==> src/rtl/adc_capture_ctrl.sv <==
// -----------------------------------------------------------------------------
// adc_capture_ctrl
//
// Capture controller sitting between the ADC deserialiser and the host-side
// CDC FIFO, clocked in the ADC data clock domain.  Packs NUM_CH channel
// samples into one FIFO word and supports continuous, fixed-length and
// level-triggered capture with decimation and overflow accounting.
//
// Ports:
//   clk             ADC data clock, all logic on the rising edge
//   reset           synchronous, active-high
//   arm             one-cycle pulse, starts a capture when idle
//   stop            one-cycle pulse, aborts any capture
//   mode            0=continuous, 1=fixed count, 2=level trigger + count,
//                   3=treated as 1
//   capture_len     FIFO words to write in modes 1/2
//   decim           keep one of every decim+1 qualified samples
//   trig_ch         channel compared in mode 2 (>= NUM_CH selects channel 0)
//   trig_level      signed trigger threshold
//   adc_ready       MMCM locked and IDELAY ready
//   data_valid      deserialiser frame aligned
//   adc_data        NUM_CH packed samples, channel 0 in the MSBs
//   fifo_prog_full  FIFO programmable-full flag
//   fifo_din        registered sample word presented to the FIFO
//   fifo_wr_en      FIFO write strobe
//   busy            high in WAIT_TRIG or CAPTURE
//   done            sticky completion flag, cleared by arm or reset
//   overflow_count  saturating count of kept samples dropped on prog_full
//   dbg_state       current FSM state (0=IDLE 1=WAIT_TRIG 2=CAPTURE 3=DONE)
//
// Handshake: the FIFO side is a plain write strobe.  fifo_din is valid in
// every cycle fifo_wr_en is high; there is no backpressure other than
// fifo_prog_full, which turns a kept sample into a counted drop.
// -----------------------------------------------------------------------------
module adc_capture_ctrl #(
    parameter int NUM_CH   = 2,
    parameter int SAMPLE_W = 16,
    parameter int LEN_W    = 24,
    parameter int DEC_W    = 8,
    parameter int OVF_W    = 16
) (
    input  logic                         clk,
    input  logic                         reset,
    input  logic                         arm,
    input  logic                         stop,
    input  logic [1:0]                   mode,
    input  logic [LEN_W-1:0]             capture_len,
    input  logic [DEC_W-1:0]             decim,
    input  logic [1:0]                   trig_ch,
    input  logic [SAMPLE_W-1:0]          trig_level,
    input  logic                         adc_ready,
    input  logic                         data_valid,
    input  logic [NUM_CH*SAMPLE_W-1:0]   adc_data,
    input  logic                         fifo_prog_full,
    output logic [NUM_CH*SAMPLE_W-1:0]   fifo_din,
    output logic                         fifo_wr_en,
    output logic                         busy,
    output logic                         done,
    output logic [OVF_W-1:0]             overflow_count,
    output logic [1:0]                   dbg_state
);

    localparam int DW = NUM_CH * SAMPLE_W;

    typedef enum logic [1:0] {
        IDLE      = 2'd0,
        WAIT_TRIG = 2'd1,
        CAPTURE   = 2'd2,
        DONE      = 2'd3
    } state_t;

    state_t              state_q, state_d;

    // Configuration latched on arm acceptance
    logic [1:0]          mode_q;
    logic [LEN_W-1:0]    len_q;
    logic [DEC_W-1:0]    decim_q;
    logic [1:0]          trig_ch_q;
    logic [SAMPLE_W-1:0] level_q;

    logic [LEN_W-1:0]    word_q, word_d, word_inc;
    logic [DEC_W-1:0]    dec_q, dec_d;
    logic [SAMPLE_W-1:0] prev_q, prev_d;
    logic                prev_vld_q, prev_vld_d;
    logic [DW-1:0]       din_q, din_d;
    logic                wr_q, wr_d;
    logic                done_q, done_d;
    logic [OVF_W-1:0]    ovf_q, ovf_d;
    logic                load_cfg;
    logic                keep;

    logic                acc;
    logic [SAMPLE_W-1:0] trig_sample;
    logic                crossing;

    assign acc = adc_ready & data_valid;

    // Channel 0 is the default so out-of-range trig_ch values fall back to it
    always_comb begin
        trig_sample = adc_data[DW-1 -: SAMPLE_W];
        for (int c = 1; c < NUM_CH; c++) begin
            if (trig_ch_q == 2'(c)) begin
                trig_sample = adc_data[DW-1-c*SAMPLE_W -: SAMPLE_W];
            end
        end
    end

    assign crossing = ($signed(prev_q) < $signed(level_q)) &&
                      ($signed(trig_sample) >= $signed(level_q));

    always_comb begin
        state_d    = state_q;
        word_d     = word_q;
        dec_d      = dec_q;
        prev_d     = prev_q;
        prev_vld_d = prev_vld_q;
        din_d      = din_q;
        wr_d       = 1'b0;
        done_d     = done_q;
        ovf_d      = ovf_q;
        load_cfg   = 1'b0;
        keep       = 1'b0;
        word_inc   = word_q + 1'b1;

        if (stop) begin
            // stop beats arm and drops the sample of this cycle
            if (state_q != IDLE) begin
                state_d = IDLE;
            end
        end else begin
            case (state_q)
                IDLE: begin
                    if (arm) begin
                        load_cfg   = 1'b1;
                        done_d     = 1'b0;
                        word_d     = '0;
                        dec_d      = '0;
                        ovf_d      = '0;
                        prev_vld_d = 1'b0;
                        state_d    = (mode == 2'd2) ? WAIT_TRIG : CAPTURE;
                    end
                end
                WAIT_TRIG: begin
                    if (acc) begin
                        prev_d     = trig_sample;
                        prev_vld_d = 1'b1;
                        // The first qualified sample after arm only primes prev
                        if (prev_vld_q && crossing) begin
                            state_d = CAPTURE;
                            if (len_q != '0) begin
                                // Triggering sample is the first kept one;
                                // decimation restarts from it
                                keep  = 1'b1;
                                dec_d = (decim_q == '0) ? '0 : DEC_W'(1);
                            end else begin
                                dec_d = '0;
                            end
                        end
                    end
                end
                CAPTURE: begin
                    if (mode_q != 2'd0 && len_q == '0) begin
                        state_d = DONE;
                        done_d  = 1'b1;
                    end else if (acc) begin
                        keep  = (dec_q == '0);
                        dec_d = (dec_q == decim_q) ? '0 : dec_q + 1'b1;
                    end
                end
                DONE: begin
                    state_d = IDLE;
                end
                default: begin
                    state_d = IDLE;
                end
            endcase

            if (keep) begin
                if (fifo_prog_full) begin
                    if (ovf_q != '1) begin
                        ovf_d = ovf_q + 1'b1;
                    end
                end else begin
                    wr_d   = 1'b1;
                    din_d  = adc_data;
                    word_d = word_inc;
                    // Final write and entry to DONE share the same edge
                    if (mode_q != 2'd0 && word_inc == len_q) begin
                        state_d = DONE;
                        done_d  = 1'b1;
                    end
                end
            end
        end
    end

    always_ff @(posedge clk) begin
        if (reset) begin
            state_q    <= IDLE;
            mode_q     <= '0;
            len_q      <= '0;
            decim_q    <= '0;
            trig_ch_q  <= '0;
            level_q    <= '0;
            word_q     <= '0;
            dec_q      <= '0;
            prev_q     <= '0;
            prev_vld_q <= 1'b0;
            din_q      <= '0;
            wr_q       <= 1'b0;
            done_q     <= 1'b0;
            ovf_q      <= '0;
        end else begin
            state_q    <= state_d;
            word_q     <= word_d;
            dec_q      <= dec_d;
            prev_q     <= prev_d;
            prev_vld_q <= prev_vld_d;
            din_q      <= din_d;
            wr_q       <= wr_d;
            done_q     <= done_d;
            ovf_q      <= ovf_d;
            if (load_cfg) begin
                mode_q    <= (mode == 2'd3) ? 2'd1 : mode;
                len_q     <= capture_len;
                decim_q   <= decim;
                trig_ch_q <= trig_ch;
                level_q   <= trig_level;
            end
        end
    end

    // Masking with reset keeps the strobe low for the whole reset cycle,
    // not just from the edge after it
    assign fifo_wr_en     = wr_q & ~reset;
    assign fifo_din       = din_q;
    assign busy           = (state_q == WAIT_TRIG) || (state_q == CAPTURE);
    assign done           = done_q;
    assign overflow_count = ovf_q;
    assign dbg_state      = state_q;

endmodule

==> config.mk <==
export PLATFORM = asap7
export DESIGN_NAME = adc_capture_ctrl
export DESIGN_NICKNAME = d
export VERILOG_FILES = /design/src/rtl/adc_capture_ctrl.sv
export SDC_FILE = /design/constraint.sdc
export NUM_CORES = 1
export LEC_CHECK = 0
export ABC_AREA = 1
export BUFFER_PORTS_ARGS = -buffer_cell BUFx2_ASAP7_75t_R
export CORE_MARGIN = 1
export CORE_UTILIZATION = 39
export CORNER = BC
export CTS_BUF_LIST = BUFx2_ASAP7_75t_R
export DETAILED_ROUTE_END_ITERATION = 12
export PLACE_DENSITY = 0.65
export SETUP_SLACK_MARGIN = 20.0
export SLEW_MARGIN = 25
export SYNTH_ARGS = -nofsm -noshare
export SYNTH_HDL_FRONTEND = slang
export SYNTH_SLANG_ARGS = --single-unit
==> constraint.sdc <==
# times in ps, capacitances in fF
create_clock -name clk -period 448 [get_ports clk]
set_clock_uncertainty 20 [all_clocks]
set_input_delay 22.4 -clock clk [delete_from_list [all_inputs] [get_ports clk]]
set_output_delay 22.4 -clock clk [all_outputs]
set_load 2 [all_outputs]
==> asap7_excerpts/config.mk <==
# From asap7/config.mk (excerpt)
# The design's config.mk overrides what is set with ?=.
export DONT_USE_CELLS          = *x1p*_ASAP7* *xp*_ASAP7*
export DONT_USE_CELLS          += SDF* ICG*
export MIN_ROUTING_LAYER       ?= M2
export MIN_CLK_ROUTING_LAYER   ?= M4
export MAX_ROUTING_LAYER       ?= M7
==> asap7_excerpts/tech.lef <==
# From asap7/lef/asap7_tech_1x_201209.lef (excerpt)
LAYER M2
  TYPE ROUTING ;
  DIRECTION HORIZONTAL ;
  WIDTH 0.018 ;
  PITCH 0.045 0.036 ;
END M2
LAYER M3
  TYPE ROUTING ;
  DIRECTION VERTICAL ;
  PITCH 0.036 ;
  WIDTH 0.018 ;
END M3
LAYER M4
  TYPE ROUTING ;
  DIRECTION HORIZONTAL ;
  PITCH 0.048 ;
  WIDTH 0.024 ;
END M4
LAYER M5
  TYPE ROUTING ;
  DIRECTION VERTICAL ;
  PITCH 0.048 ;
  WIDTH 0.024 ;
END M5
LAYER M6
  TYPE ROUTING ;
  DIRECTION HORIZONTAL ;
  PITCH 0.064 ;
  WIDTH 0.032 ;
END M6
LAYER M7
  TYPE ROUTING ;
  DIRECTION VERTICAL ;
  PITCH 0.064 ;
  WIDTH 0.032 ;
  TYPE ROUTING ;
  DIRECTION VERTICAL ;
END M7
# From asap7/lef/asap7sc7p5t_28_R_1x_220121a.lef (excerpt)
SITE asap7sc7p5t
  CLASS CORE ;
  SIZE 0.054 BY 0.270 ;
END asap7sc7p5t
==> asap7_excerpts/setRC.tcl <==
# From asap7/setRC.tcl (excerpt)
# kohm/um and fF/um, for estimates until the routed wires are extracted.
set_layer_rc -layer M2 -resistance 4.62311E-02 -capacitance 1.84542E-01
set_layer_rc -layer M3 -resistance 3.63251E-02 -capacitance 1.53955E-01
set_layer_rc -layer M4 -resistance 2.03083E-02 -capacitance 1.89434E-01
set_layer_rc -layer M5 -resistance 1.93005E-02 -capacitance 1.71593E-01
set_layer_rc -layer M6 -resistance 1.18619E-02 -capacitance 1.76146E-01
set_layer_rc -layer M7 -resistance 1.25311E-02 -capacitance 1.47030E-01
set_wire_rc -signal -resistance 3.23151E-02 -capacitance 1.73323E-01
set_wire_rc -clock -resistance 5.13971E-02 -capacitance 1.44549E-01
==> asap7_excerpts/cells.lib <==
/* Excerpt of the cell library that the flow read, with its values unchanged. Cells: for some kinds
   of gate, the type with the most total area after synthesis of run 1. Some cells of the worst
   setup path after synthesis of run 1 are included. Delay tables are given for some arcs of that
   path, cut to the rows and columns near its slews and loads. Further tables are examples, with
   their first few index points only. All files have the units and conditions of the first. Other
   cells, attributes and tables are omitted. */
/* asap7/lib/NLDM/asap7sc7p5t_AO_RVT_FF_nldm_211120.lib.gz */
library (asap7sc7p5t_AO_RVT_FF_nldm_211120) {
  delay_model : table_lookup;
  capacitive_load_unit (1,ff);
  leakage_power_unit : "1pW";
  time_unit : "1ps";
  voltage_unit : "1V";
  nom_temperature : 0;
  nom_voltage : 0.77;
  operating_conditions (PVT_0P77V_0C) {
    process : 1;
    temperature : 0;
    voltage : 0.77;
  }
  lu_table_template (delay_template_7x7_x1) {
    variable_1 : input_net_transition;
    variable_2 : total_output_net_capacitance;
  }
  cell (AOI21x1_ASAP7_75t_R) {
    area : 0.11664;
    leakage_power () {
      value : 80.7926;
    }
    pin (Y) {
      direction : output;
      function : "(!A1 * !B) + (!A2 * !B)";
      max_capacitance : 23.04;
      timing () {
        related_pin : "A2";
        timing_sense : negative_unate;
        timing_type : combinational;
        cell_fall (delay_template_7x7_x1) {
          index_1 ("5, 10, 20");
          index_2 ("0.36, 0.72");
          values ( \
            "5.28739, 6.04325", \
            "6.09042, 6.92913", \
            "7.27869, 8.257" \
          );
        }
      }
    }
    pin (A1) {
      direction : input;
      capacitance : 1.23979;
    }
    pin (A2) {
      direction : input;
      capacitance : 1.08977;
    }
    pin (B) {
      direction : input;
      capacitance : 1.24162;
    }
  }
}
/* asap7/lib/NLDM/asap7sc7p5t_INVBUF_RVT_FF_nldm_220122.lib.gz */
library (asap7sc7p5t_INVBUF_RVT_FF_nldm_211120) {
  lu_table_template (delay_template_7x7_x1) {
    variable_1 : input_net_transition;
    variable_2 : total_output_net_capacitance;
  }
  cell (INVx2_ASAP7_75t_R) {
    area : 0.05832;
    pin (Y) {
      direction : output;
      function : "!A";
      max_capacitance : 92.16;
      timing () {
        related_pin : "A";
        timing_sense : negative_unate;
        timing_type : combinational;
        cell_fall (delay_template_7x7_x1) {
          index_1 ("20, 40");
          index_2 ("1.44, 2.88, 5.76, 11.52");
          values ( \
            "7.02784, 9.84565, 14.151, 21.0103", \
            "8.81972, 12.6278, 18.3764, 26.9845" \
          );
        }
      }
    }
    pin (A) {
      direction : input;
      capacitance : 1.32045;
    }
  }
}
/* asap7/lib/NLDM/asap7sc7p5t_OA_RVT_FF_nldm_211120.lib.gz */
library (asap7sc7p5t_OA_RVT_FF_nldm_211120) {
  lu_table_template (delay_template_7x7_x1) {
    variable_1 : input_net_transition;
    variable_2 : total_output_net_capacitance;
  }
  cell (OAI21x1_ASAP7_75t_R) {
    area : 0.11664;
    leakage_power () {
      value : 91.5746;
    }
    pin (Y) {
      direction : output;
      function : "(!A1 * !A2) + (!B)";
      max_capacitance : 46.08;
      timing () {
        related_pin : "A2";
        timing_sense : negative_unate;
        timing_type : combinational;
        cell_rise (delay_template_7x7_x1) {
          index_1 ("10, 20");
          index_2 ("0.72, 1.44, 2.88");
          values ( \
            "8.79694, 10.7015, 14.4116", \
            "10.6223, 12.7978, 16.8088" \
          );
        }
      }
    }
    pin (A1) {
      direction : input;
      capacitance : 1.23921;
    }
    pin (A2) {
      direction : input;
      capacitance : 1.07892;
    }
    pin (B) {
      direction : input;
      capacitance : 1.37889;
    }
  }
}
/* asap7/lib/NLDM/asap7sc7p5t_SIMPLE_RVT_FF_nldm_211120.lib.gz */
library (asap7sc7p5t_SIMPLE_RVT_FF_nldm_250407) {
  lu_table_template (delay_template_7x7) {
    variable_1 : input_net_transition;
    variable_2 : total_output_net_capacitance;
  }
  cell (NAND2x1_ASAP7_75t_R) {
    area : 0.08748;
    cell_leakage_power : 73.0228;
    leakage_power () {
      value : 73.0228;
    }
    pin (Y) {
      direction : output;
      function : "(!A) + (!B)";
      max_capacitance : 46.08;
    }
    pin (A) {
      direction : input;
      capacitance : 1.07898;
    }
    pin (B) {
      direction : input;
      capacitance : 1.08055;
    }
  }
  cell (NAND3x1_ASAP7_75t_R) {
    area : 0.16038;
    pin (Y) {
      direction : output;
      function : "(!A) + (!B) + (!C)";
      max_capacitance : 46.08;
      timing () {
        related_pin : "B";
        timing_sense : negative_unate;
        timing_type : combinational;
        cell_rise (delay_template_7x7) {
          index_1 ("5, 10");
          index_2 ("0.72, 1.44, 2.88");
          values ( \
            "9.29711, 11.3301, 15.2673", \
            "10.8462, 12.8956, 16.8746" \
          );
        }
      }
    }
    pin (A) {
      direction : input;
      capacitance : 1.42068;
    }
    pin (B) {
      direction : input;
      capacitance : 1.38196;
    }
    pin (C) {
      direction : input;
      capacitance : 1.33341;
    }
  }
  cell (NOR3x1_ASAP7_75t_R) {
    area : 0.16038;
    pin (Y) {
      direction : output;
      function : "(!A * !B * !C)";
      max_capacitance : 46.08;
      timing () {
        related_pin : "A";
        timing_sense : negative_unate;
        timing_type : combinational;
        cell_fall (delay_template_7x7) {
          index_1 ("5, 10, 20");
          index_2 ("0.72, 1.44, 2.88");
          values ( \
            "6.64539, 8.54189, 12.102", \
            "8.08031, 9.97993, 13.5747", \
            "9.96783, 12.4951, 16.6124" \
          );
        }
      }
    }
    pin (A) {
      direction : input;
      capacitance : 1.43523;
    }
    pin (B) {
      direction : input;
      capacitance : 1.39649;
    }
    pin (C) {
      direction : input;
      capacitance : 1.3572;
    }
  }
  cell (XOR2x2_ASAP7_75t_R) {
    area : 0.16038;
    pin (Y) {
      direction : output;
      function : "(A * !B) + (!A * B)";
      max_capacitance : 92.16;
      timing () {
        related_pin : "A";
        timing_sense : non_unate;
        timing_type : combinational;
        cell_rise (delay_template_7x7) {
          index_1 ("10, 20, 40");
          index_2 ("1.44, 2.88, 5.76");
          values ( \
            "24.9618, 27.5928, 32.0635", \
            "27.5547, 30.1879, 34.6614", \
            "31.3886, 34.001, 38.463" \
          );
        }
      }
    }
    pin (A) {
      direction : input;
      capacitance : 0.995826;
    }
    pin (B) {
      direction : input;
      capacitance : 1.08174;
    }
  }
}
/* asap7/lib/NLDM/asap7sc7p5t_SEQ_RVT_FF_nldm_220123.lib */
library (asap7sc7p5t_SEQ_RVT_FF_nldm_220123) {
  lu_table_template (delay_template_7x7) {
    variable_1 : input_net_transition;
    variable_2 : total_output_net_capacitance;
  }
  power_lut_template (passive_power_template_7x1) {
    variable_1 : input_transition_time;
  }
  cell (DFFHQNx1_ASAP7_75t_R) {
    area : 0.2916;
    leakage_power () {
      value : 150.698;
    }
    pin (QN) {
      direction : output;
      function : "IQN";
      max_capacitance : 46.08;
      timing () {
        related_pin : "CLK";
        timing_sense : non_unate;
        timing_type : rising_edge;
        cell_rise (delay_template_7x7) {
          index_1 ("5, 10, 20");
          index_2 ("1.44, 2.88");
          values ( \
            "37.0862, 42.5329", \
            "38.6193, 44.0722", \
            "41.225, 46.6707" \
          );
        }
      }
    }
    pin (CLK) {
      direction : input;
      capacitance : 0.52201;
      internal_power () {
        when : "(!D * !QN)";
        fall_power (passive_power_template_7x1) {
          index_1 ("5, 10");
          values ( \
            "0.729938, 0.724046" \
          );
        }
      }
    }
    pin (D) {
      direction : input;
      capacitance : 0.62135;
    }
    ff (IQN,IQNN) {
      clocked_on : "CLK";
      next_state : "!D";
    }
  }
}
## Use of the excerpt's cells after synthesis of run 1

Instances and area:

| cell | count | area (um^2) |
|---|---|---|
| DFFHQNx1 | 153 | 44.615 |
| NAND2x1 | 156 | 13.647 |
| AOI21x1 | 109 | 12.714 |
| OAI21x1 | 99 | 11.547 |
| XOR2x2 | 46 | 7.377 |
| NAND3x1 | 15 | 2.406 |
| NOR3x1 | 9 | 1.443 |
| INVx2 | 4 | 0.233 |
| types not in the excerpt (29) | 626 | 51.249 |
| total | 1217 | 145.231 |

## Worst setup path after synthesis of run 1, arc by arc

OpenSTA, ideal clock, no wires.

- Path type: reg2reg
- Launch clock arrival: 0.0 ps

Arc by arc:

| cell | arc | edges | input transition (ps) | output load (fF) | arc delay (ps) | arrival at the output (ps) |
|---|---|---|---|---|---|---|
| DFFHQNx1 | CLK->QN | rise->rise | 0.0 | 1.92 | 37.4 | 37.4 |
| INVx1 | A->Y | rise->fall | 20.2 | 7.93 | 26.3 | 63.7 |
| NAND3x2 | C->Y | fall->rise | 41.2 | 8.92 | 33.8 | 97.5 |
| NOR2x2 | A->Y | rise->fall | 42.5 | 7.54 | 24.8 | 122.3 |
| NAND2x2 | B->Y | fall->rise | 30.0 | 4.18 | 17.4 | 139.7 |
| NOR2x1 | B->Y | rise->fall | 20.5 | 4.15 | 18.8 | 158.5 |
| NAND2x1 | B->Y | fall->rise | 29.2 | 3.32 | 21.1 | 179.5 |
| INVx2 | A->Y | rise->fall | 27.0 | 3.58 | 12.0 | 191.5 |
| NAND2x1 | B->Y | fall->rise | 14.8 | 2.84 | 15.4 | 206.9 |
| NOR2x1 | B->Y | rise->fall | 25.0 | 3.24 | 17.6 | 224.6 |
| NAND2x1 | B->Y | fall->rise | 21.5 | 2.14 | 15.4 | 239.9 |
| XOR2x2 | A->Y | rise->rise | 20.3 | 1.66 | 28.0 | 267.9 |
| XNOR2x2 | B->Y | rise->fall | 9.9 | 1.34 | 25.6 | 293.5 |
| NAND3x1 | B->Y | fall->rise | 8.6 | 1.44 | 12.4 | 305.9 |
| NOR3x1 | A->Y | rise->fall | 18.7 | 1.70 | 12.9 | 318.8 |
| OAI21x1 | A2->Y | fall->rise | 18.9 | 1.09 | 11.5 | 330.3 |
| AOI21x1 | A2->Y | rise->fall | 15.1 | 0.62 | 7.4 | 337.7 |

- Data arrival time: 337.7 ps
- Data required time: 416.5 ps
- Slack: 78.8 ps

==> results by group, run 1 <==
Run status
  • Outcome: finished, final reports clean

Placed design
  • DP Cell Count: 1461
  • Placed Area: 157 µm²
  • PortBufs: 143
  • HPWL Detailed: 2.39 mm
  • Final Wtd Congestion: 0.575

STA
  • Maximum clock rate: 2420 MHz
  • Period minus WS final: 413 ps
  • Slew margin rel.: 54.1%
  • Slew @ Worst Pin: 147 ps
  • # setup viols final: 0
  • RSZ-0062 raised after global routing: no
  • Final hold violations: 0
  • Fin crit share: 92.2%
  • Setup TNS: 0 ps
  • Fin. max-slew vios: 0

Yosys
  • Yosys reg bits: 153
  • Post-synthesis sequential area ratio: 30.7%
  • Synth warn: 1
  • Yosys cell types: 37
  • Mapped Cells: 1217
  • Ys async rst share: 0%
  • Post-Syn Area: 145 µm²
  • Main flop type after synthesis: DFFHQNx1
  • Syn Nets: 1308
  • Synth Area per Inst: 0.119 µm²

Pwr
  • Overall power: 1.21 mW
  • Reported net switching power: 0.406 mW
  • Sequential Power Share: 46.5%
  • Combinational power share: 30.7%
  • Leak pwr: 119 nW
  • Power density over the cells: 6300 nW/µm²
  • Clock network power share: 22.8%
  • Worst vdd ir: 2.04 mV
  • Int Pwr: 0.801 mW
  • Net Sw Frac: 33.7%

Route
  • Routed wire length: 3.68 mm
  • Via density: 6.40
  • Detailed Route Iter0 Violations: 163
  • WL/cell: 1.90 µm
  • Post-route antenna net violation count: 0
  • Via count: 12399
  • DRT Pass-1 Iters: 4
  • DRC: 0

Floorplanning
  • Area of the core: 369 µm²
  • Die area: 454 µm²
  • Row count: 71
  • Die height: 21.3 µm
  • Die W: 21.3 µm
  • Initial core utilization: 39.4%
  • Io pins: 144

Worst setup path
  • Worst Setup SP: trig_ch_q[0]
  • Slowest CP cell: DFFHQNx1
  • Crit path largest cell delay: 50 ps
  • Worst Path Max Fanout: 34
  • Critical Path, Cell by Cell: INVx2, NAND2x1, BUFx3, NAND2x1, AND2x2, NOR2x1, NOR2x1, INVx1, AOI21x1, NOR2x1, OAI21x1, AOI21x1, OAI21x1, NOR2x1, AOI21x1, NOR2x2, NAND2x2, BUFx10, OAI21x1, AOI21x1
  • CP endpoint kind: flip-flop
  • Critical path required time: 480 ps
  • Worst r2r src: trig_ch_q[0]
  • Top delay family on crit path: simple AND/OR/NAND/NOR gates
  • Crit path buffers/inverters: 4
  • Crit Path Class: reg2reg
  • Critical path arrival: 444 ps
  • Crit start category: flip-flop

Min path
  • Hold Path Origin: fifo_prog_full
  • Hold Path Class: in2reg

Layout
  • Area growth, synth to finish: 32.0%
  • Proportion of layout cells with a drive suffix above 1: 48.0%
  • Final Util: 52.0%
  • Net count, final: 1873
  • # diodes: 0
  • Non-filler instance count after layout: 1936
  • Cell area after layout: 192 µm²

Clocking
  • Worst-path clk slew: 32 ps
  • Clock latency on the worst-skew pair: 66 ps
  • Clock tree buffer depth: 2
  • Root Driver: BUFx2
  • TritonCTS Sinks: 153
  • H-tree Lvls: 4
  • CTS tree: built
  • Inserted Clock Buffers: 17

Global route
  • Total gr overflow: 0
  • Total global-route track usage: 9.37%
  • Global-route wire length before repair: 5.51 mm
  • Vias in the first global route: 11302
  • Largest net degree at the start of global routing: 58

Run
  • Max Cap Viol: 0
## final cells by class
| cell class | instances | area (µm²) |
|---|---|---|
| sequential | 153 | 44.6 |
| multi-input combinational | 815 | 87.5 |
| tap | 142 | 4.14 |
| clock inverter | 13 | 1.01 |
| timing repair buffer | 601 | 44.5 |
| inverter | 194 | 8.59 |
| clock buffer | 18 | 1.31 |
| fill | 1839 | 177 |
## cells in the mapped netlist, types with 3 or more instances
cell,number,area [µm²]
AND2x2,34,2.97
AND3x1,25,2.19
AND4x1,9,0.919
AND5x1,3,0.350
AO21x1,45,3.94
AO22x1,3,0.394
AOI211x1,6,1.05
AOI21x1,109,12.7
BUFx2,42,3.06
BUFx3,6,0.525
BUFx6f,5,0.729
DFFHQNx1,153,44.6
INVx1,190,8.31
INVx2,4,0.233
MAJx2,4,0.525
NAND2x1,156,13.6
NAND2x2,7,1.02
NAND3x1,15,2.41
NOR2x1,99,8.66
NOR2x2,4,0.583
NOR3x1,9,1.44
OA211x2,26,3.03
OA21x2,88,8.98
OAI21x1,99,11.5
OR3x1,3,0.262
OR4x1,5,0.510
XNOR2x2,10,1.60
XOR2x2,46,7.38
## logic make-up (layout without fill, tap and decap cells)
kind of cell / Yosys count / count (layout) / synth area share [%]
compound gates: 379 / 379 / 29.0
xor+xnor: 57 / 57 / 6.30
fa+ha+maj: 4 / 4 / 0.361
buf+inv: 250 / 826 / 9.10
flops: 153 / 153 / 30.7
simple gates: 374 / 375 / 24.6
## metrics by stage
stage	hold slack, ps	setup WS [ps]
after global placement	15.5	39.0
after floorplan	4.97	78.8
after CTS	-27.7	24.7
final	4.74	35.2
after global routing	-0.0821	20.3
after detailed placement	15.5	31.3
## power groups by stage
stage	registers (mW)	clock network, mW	logic, mW
4_1_cts	0.561	0.279	0.337
6_report	0.561	0.275	0.370
3_5_place_dp	0.580	0	0.276
3_3_place_gp	0.581	0	0.275
5_1_grt	0.563	0.293	0.386
2_1_floorplan	0.576	0	0.234
## per-layer routing
layer	global-route usage [%]	share of wire [%]	wire length, µm	vias up
M7	0	0	0	-
M6	0	0	0	0
M5	2.55	3.4	124	0
M4	2.40	6.9	254	125
M3	18.6	49	1820	541
M2	22.0	40	1480	6675
M1	-	-	-	5058
## final timing paths
check             slack [ps]  depth (start not counted)            to
setup / recovery          35                         20   fifo_din[0]
hold / removal             5                          6    word_q[13]
setup reg to reg          35                         20   fifo_din[0]
hold reg to reg           17                          1  fifo_din[22]
## state kept, by name, indices dropped and copies added, names as in the netlist
signal / cells
trig_ch_q: 2
prev_vld_q: 1
len_q: 24
fifo_din: 32
dbg_state: 2
decim_q: 8
overflow_count: 16
dec_q: 8
level_q: 16
done: 1
wr_q: 1
mode_q: 2
word_q: 24
prev_q: 16
## tightest hold or removal path, stage by stage
cell	delay, ps
BUFx2	10
BUFx2	15
BUFx2	20
OR4x1	14
BUFx2	12
AOI21x1	6
## repair_timing
| action | 4_1_cts | 5_1_grt |
|---|---|---|
| endpoints found under the setup margin | 0 | 57 |
| endpoints found under the hold margin | 138 | 69 |
| hold buffers | 301 | 132 |
| resized for setup | 0 | 2 |
| setup buffers | 0 | 10 |
## layout by cell type (no fill, tap or decap), types with 2 or more instances in the layout
| cell type | instances |
|---|---|
| OR3x1 | 3 |
| INVx4 | 5 |
| INVx2 | 9 |
| NOR3x1 | 9 |
| BUFx6f | 4 |
| AOI211x1 | 6 |
| INVx3 | 4 |
| OA211x2 | 26 |
| BUFx3 | 20 |
| NAND3x1 | 15 |
| OR5x1 | 2 |
| DFFHQNx1 | 152 |
| AOI21x1 | 109 |
| AND2x2 | 34 |
| AO22x1 | 3 |
| OR4x1 | 5 |
| NOR2x2 | 4 |
| AO21x1 | 45 |
| NAND2x2 | 7 |
| INVx1 | 188 |
| AND5x1 | 3 |
| AND4x1 | 9 |
| NOR2x1 | 99 |
| NAND2x1 | 157 |
| OR2x2 | 2 |
| XOR2x2 | 46 |
| MAJx2 | 4 |
| BUFx2 | 594 |
| AND3x1 | 25 |
| XNOR2x2 | 10 |
| OA21x2 | 88 |
| OAI21x1 | 99 |
Note: power is estimated with default switching activity, not from simulation.
==> inputs of run 2 (changes only) <==
==> constraint.sdc (replaced) <==
# times in ps, capacitances in fF
create_clock -name clk -period 460 [get_ports clk]
set_clock_uncertainty 20 [all_clocks]
set_input_delay 23 -clock clk [delete_from_list [all_inputs] [get_ports clk]]
set_output_delay 23 -clock clk [all_outputs]
set_load 2 [all_outputs]
==> results by group, run 2 (synthesis results as in run 1) <==
STA
  • Fin crit share: 92.2% (about the same)
  • Slew @ Worst Pin: 138 ps (was 147 ps)
  • Slew margin rel.: 57.0% (was 54.1%)
  • Period minus WS final: 424 ps (was 413 ps)
  • Setup TNS: 0 ps (unchanged)
  • RSZ-0062 raised after global routing: no (unchanged)
  • Fin. max-slew vios: 0 (unchanged)
  • # setup viols final: 0 (unchanged)
  • Maximum clock rate: 2360 MHz (was 2420 MHz)
  • Final hold violations: 0 (unchanged)

Pwr
  • Leak pwr: 120 nW (was 119 nW)
  • Power density over the cells: 6210 nW/µm² (was 6300 nW/µm²)
  • Clock network power share: 24.4% (was 22.8%)
  • Combinational power share: 30.0% (was 30.7%)
  • Sequential Power Share: 45.7% (was 46.5%)
  • Worst vdd ir: 2.12 mV (was 2.04 mV)
  • Int Pwr: 0.786 mW (was 0.801 mW)
  • Reported net switching power: 0.412 mW (was 0.406 mW)
  • Net Sw Frac: 34.4% (was 33.7%)
  • Overall power: 1.20 mW (was 1.21 mW)

Clocking
  • Root Driver: BUFx2 (unchanged)
  • CTS tree: built (unchanged)
  • TritonCTS Sinks: 153 (unchanged)
  • Worst-path clk slew: 36 ps (was 32 ps)
  • Clock latency on the worst-skew pair: 67 ps (was 66 ps)
  • H-tree Lvls: 4 (unchanged)
  • Inserted Clock Buffers: 17 (unchanged)
  • Clock tree buffer depth: 2 (unchanged)

Global route
  • Vias in the first global route: 11214 (was 11302)
  • Global-route wire length before repair: 5.40 mm (was 5.51 mm)
  • Grt M4 use: 2.46% (was 2.40%)
  • M2 Use GR: 22.1% (was 22.0%)
  • Largest net degree at the start of global routing: 63 (was 58)
  • Total global-route track usage: 9.14% (was 9.37%)
  • M3 usage: 17.9% (was 18.6%)
  • Busiest grt layer: M2 (unchanged)
  • Total gr overflow: 0 (unchanged)

Route
  • DRC: 0 (unchanged)
  • Via count: 12552 (was 12399)
  • Post-route antenna net violation count: 0 (unchanged)
  • WL/cell: 1.88 µm (was 1.90 µm)
  • DRT Pass-1 Iters: 4 (unchanged)
  • Via density: 6.46 (was 6.40)
  • Routed wire length: 3.66 mm (was 3.68 mm)
  • Detailed Route Iter0 Violations: 164 (was 163)

Run
  • Max Cap Viol: 0 (unchanged)

Worst setup path
  • Crit Path Class: reg2reg (unchanged)
  • Worst Path Max Fanout: 37 (was 34)
  • Crit start category: flip-flop (unchanged)
  • Critical path arrival: 456 ps (was 444 ps)
  • CP endpoint kind: flip-flop (unchanged)
  • Critical path required time: 492 ps (was 480 ps)

Layout
  • Cell area after layout: 193 µm² (was 192 µm²)
  • Net count, final: 1880 (was 1873)
  • Area growth, synth to finish: 32.7% (was 32.0%)
  • Proportion of layout cells with a drive suffix above 1: 48.2% (was 48.0%)
  • Non-filler instance count after layout: 1944 (was 1936)
  • # diodes: 0 (unchanged)
  • Most common cell after layout, fill and taps aside: BUFx2 (unchanged)
  • Max reg flops: 32 (unchanged)
  • Most frequent cells in the layout: BUFx2, INVx1, NAND2x1 (unchanged)

Floorplanning
  • Area of the core: 369 µm² (unchanged)
  • Die height: 21.3 µm (unchanged)
  • Row count: 71 (unchanged)
  • Io pins: 144 (unchanged)
  • Die W: 21.3 µm (unchanged)
  • Die area: 454 µm² (unchanged)
  • Initial core utilization: 39.4% (unchanged)

Min path
  • Hold Path Class: in2reg (unchanged)

Run status
  • Outcome: finished, final reports clean (unchanged)

Placed design
  • HPWL Detailed: 2.39 mm (about the same)
  • Placed Area: 157 µm² (about the same)
  • DP Cell Count: 1462 (was 1461)
  • Final Wtd Congestion: 0.574 (was 0.575)
  • PortBufs: 143 (unchanged)
## run 2: changes by cell type in the layout (fill, tap and decap cells not counted)
cell | previous run | this run
CKINVDCx5p33 | 0 | 1
INVx5 | 0 | 3
BUFx3 | 20 | 21
INVx4 | 5 | 0
BUFx10 | 1 | 0
BUFx6f | 4 | 6
BUFx2 | 594 | 599
INVx3 | 4 | 3
INVx6 | 1 | 4
## run 2: layout make-up
type | instances | area, µm²
fillers | 1881 | 176
flip-flops and latches | 153 | 44.6
clock buffers | 18 | 1.31
inverters | 194 | 8.59
well taps | 142 | 4.14
multi-input cells | 815 | 87.5
repair buffers | 608 | 45.1
clock inverters | 14 | 1.47
## run 2: worst paths after layout
path	start	endpoint	slack [ps]	cells past startpoint
min reg2reg	fifo_din[23]	fifo_din[23]	17	1
max	trig_ch_q[0]	fifo_din[18]	36	19
min	trig_level[7]	level_q[7]	6	6
max reg2reg	trig_ch_q[0]	fifo_din[18]	36	19
## run 2: metal layers
layer	part of all wire, %	wire length, µm
M2	41	1500
M3	49	1790
M4	7.3	267
M5	2.7	98
M6	0	0
M7	0	0
## run 2: per-stage QoR
stage	worst slack, ps	hold slack (ps)	util, %
after global placement	52.3	15.4	42.6
after CTS	23.9	-18.8	49.2
after global routing	19.1	0.470	52.3
after floorplan	90.8	5.57	-
final	35.7	6.10	52.3
after detailed placement	45.1	15.7	42.6
## run 2: power groups by stage
stage                     registers, mW  logic, mW  clock network (mW)
after floorplan                   0.561      0.228                   0
after global placement            0.565      0.268                   0
after detailed placement          0.565      0.269                   0
after CTS                         0.546      0.326               0.292
after global routing              0.548      0.374               0.309
final                             0.547      0.359               0.292
## run 2: repair_timing
action | in CTS | in global routing
endpoints found under the setup margin | 0 | 35
gates resized for setup | 0 | 1
hold buffers | 300 | 138
setup buffers | 0 | 11
hold endpoints to repair | 138 | 81
## run 2: critical path, stage by stage (launching register included)
cell	delay, ps
DFFHQNx1	52
INVx2	16
NAND2x2	24
NAND2x1	16
NAND2x2	16
XOR2x2	29
NOR2x1	16
NAND3x1	15
NOR2x1	10
OAI21x1	10
AOI21x1	8
OAI21x1	18
NOR2x1	12
AOI21x1	19
NOR2x2	23
NAND2x2	16
BUFx6f	29
OAI21x1	12
BUFx2	18
AOI21x1	8
==> inputs of run 3 (changes only) <==
--- a/config.mk
+++ b/config.mk
@@ -12,6 +12,7 @@
 export CORNER = BC
 export CTS_BUF_LIST = BUFx2_ASAP7_75t_R
 export DETAILED_ROUTE_END_ITERATION = 12
+export HOLD_SLACK_MARGIN = 10.0
 export PLACE_DENSITY = 0.65
 export SETUP_SLACK_MARGIN = 20.0
 export SLEW_MARGIN = 25
==> results by group, run 3 (synthesis results as in run 1) <==
STA
  • RSZ-0062 raised after global routing: no (unchanged)
  • Setup TNS: 0 ps (unchanged)
  • # setup viols final: 0 (unchanged)
  • Final hold violations: 0 (unchanged)
  • Fin. max-slew vios: 0 (unchanged)
  • Slew margin rel.: 56.9% (was 57.0%)
  • Slew @ Worst Pin: 138 ps (about the same)
  • Maximum clock rate: 2360 MHz (about the same)
  • Period minus WS final: 424 ps (about the same)
  • Fin crit share: 92.1% (was 92.2%)

Worst setup path
  • Crit start category: flip-flop (unchanged)
  • Crit Path Class: reg2reg (unchanged)
  • R2R setup slack: 36 ps (about the same)
  • Worst r2r path cells: 22 (was 19)
  • Worst Path Max Fanout: 11 (was 37)
  • Critical Path, Cell by Cell: INVx2, NAND2x1, BUFx3, NAND2x1, AND2x2, NOR2x1, NOR2x1, INVx1, AOI21x1, NOR2x1, OAI21x1, AOI21x1, OAI21x1, NOR2x1, AOI21x1, NOR2x2, NAND2x2, BUFx3, OAI21x1, BUFx2, AOI21x1, BUFx2 (was INVx2, NAND2x2, NAND2x1, NAND2x2, XOR2x2, NOR2x1, NAND3x1, NOR2x1, OAI21x1, AOI21x1, OAI21x1, NOR2x1, AOI21x1, NOR2x2, NAND2x2, BUFx6f, OAI21x1, BUFx2, AOI21x1)
  • Critical path required time: 495 ps (was 492 ps)
  • Top delay family on crit path: simple AND/OR/NAND/NOR gates (unchanged)
  • Crit path largest cell delay: 52 ps (about the same)
  • Critical path arrival: 459 ps (was 456 ps)
  • Crit path buffers/inverters: 6 (was 3)
  • Stages on worst setup path: 22 (was 19)
  • CP endpoint kind: flip-flop (unchanged)
  • Slowest CP cell: DFFHQNx1 (unchanged)

Floorplanning
  • Die W: 21.3 µm (unchanged)
  • Area of the core: 369 µm² (unchanged)
  • Die height: 21.3 µm (unchanged)
  • Row count: 71 (unchanged)
  • Initial core utilization: 39.4% (unchanged)
  • Io pins: 144 (unchanged)
  • Die area: 454 µm² (unchanged)

Route
  • Post-route antenna net violation count: 0 (unchanged)
  • DR WL M3: 1.89 mm (was 1.79 mm)
  • Routed wl M4: 305 µm (was 267 µm)
  • Detailed Route Iter0 Violations: 154 (was 164)
  • DRT Pass-1 Iters: 4 (unchanged)
  • DRC: 0 (unchanged)
  • Via count: 13042 (was 12552)
  • Wl on M2: 1.51 mm (was 1.50 mm)
  • Via density: 6.42 (was 6.46)
  • Routed wire length: 3.83 mm (was 3.66 mm)
  • WL/cell: 1.89 µm (was 1.88 µm)

Layout
  • Most common cell after layout, fill and taps aside: BUFx2 (unchanged)
  • Proportion of layout cells with a drive suffix above 1: 50.6% (was 48.2%)
  • Most frequent cells in the layout: BUFx2, INVx1, NAND2x1 (unchanged)
  • Max reg flops: 32 (unchanged)
  • Net count, final: 1967 (was 1880)
  • Area growth, synth to finish: 37.0% (was 32.7%)
  • # diodes: 0 (unchanged)
  • Final Util: 54.0% (was 52.3%)
  • Cell area after layout: 199 µm² (was 193 µm²)

Placed design
  • Placed Area: 157 µm² (unchanged)
  • HPWL Detailed: 2.39 mm (unchanged)
  • Final Wtd Congestion: 0.574 (unchanged)
  • PortBufs: 143 (unchanged)

Pwr
  • Worst vdd ir: 2.18 mV (was 2.12 mV)
  • Power density over the cells: 6110 nW/µm² (was 6210 nW/µm²)
  • Leak pwr: 124 nW (was 120 nW)

Min path
  • Hold Path Class: in2reg (unchanged)
  • Worst Hold Depth: 5 (was 6)

Global route
  • Total gr overflow: 0 (unchanged)
  • Global-route wire length before repair: 5.43 mm (was 5.40 mm)
  • Largest net degree at the start of global routing: 63 (unchanged)
  • Vias in the first global route: 11162 (was 11214)
  • Total global-route track usage: 9.18% (was 9.14%)

Clocking
  • Root Driver: BUFx2 (unchanged)
  • TritonCTS Sinks: 153 (unchanged)
  • Clock tree buffer depth: 2 (unchanged)
  • CTS tree: built (unchanged)
  • Inserted Clock Buffers: 17 (unchanged)
  • H-tree Lvls: 4 (unchanged)
  • Worst-path clk slew: 37 ps (was 36 ps)
  • Clock latency on the worst-skew pair: 67 ps (about the same)

Run
  • Max Cap Viol: 0 (unchanged)

Run status
  • Outcome: finished, final reports clean (unchanged)
-- run 3: cell types whose count changed in the layout (fill, tap and decap cells not counted) --
| cell | previous run | this run |
|---|---|---|
| BUFx6f | 6 | 5 |
| BUFx4f | 0 | 1 |
| BUFx3 | 21 | 19 |
| BUFx2 | 599 | 688 |
-- run 3: through the flow --
stage / hold WS [ps] / cells / setup slack, ps / total power, mW
CTS: -29.9 / 1798 / 24.5 / 1.17
finish: 14.6 / 2031 / 36.4 / 1.22
global placement: 15.4 / 1462 / 52.3 / 0.833
floorplan: 5.57 / 1217 / 90.8 / 0.789
global route: 10.5 / 2031 / 19.8 / 1.25
detailed placement: 15.7 / 1462 / 45.1 / 0.834
-- run 3: final timing paths --
| path | from | end |
|---|---|---|
| setup reg to reg | trig_ch_q[0] | fifo_din[26] |
| setup / recovery | trig_ch_q[0] | fifo_din[26] |
| hold / removal | reset | word_q[13] |
| hold reg to reg | fifo_din[23] | fifo_din[23] |
-- run 3: repair_timing --
action	4_1_cts	5_1_grt
setup buffers	0	9
hold buffers	304	223
setup endpoints to repair	0	20
endpoints found under the hold margin	148	80
gates resized for setup	0	2
-- run 3: final cells by class --
class / count / area [µm²]
Sequential cell: 153 / 44.6
Inverter: 194 / 8.59
Clock inverter: 14 / 1.47
Clock buffer: 18 / 1.31
Fill cell: 1864 / 170
Multi-Input combinational cell: 815 / 87.5
Tap cell: 142 / 4.14
Timing Repair Buffer: 695 / 51.4
-- run 3: tightest hold or removal path, stage by stage --
cell,delay [ps]
BUFx2,10
BUFx2,11
BUFx2,20
BUFx2,36
AOI21x1,10
-- run 3: layer usage --
layer	up-vias	global-route usage (%)	part of all wire, %
M1	5246	-	-
M4	117	2.57	8.0
M7	-	0	0
M2	7005	22.4	39
M6	0	0	0.18
M3	671	17.7	49
M5	3	2.24	3.1
-- run 3: report_power, final --
| group | switching (mW) | internal [mW] | leakage, nW |
|---|---|---|---|
| Combinational | 0.179 | 0.199 | 97.2 |
| Sequential | 0.0224 | 0.524 | 25.1 |
| Clock | 0.215 | 0.0756 | 1.74 |
| Total | 0.416 | 0.799 | 124 |
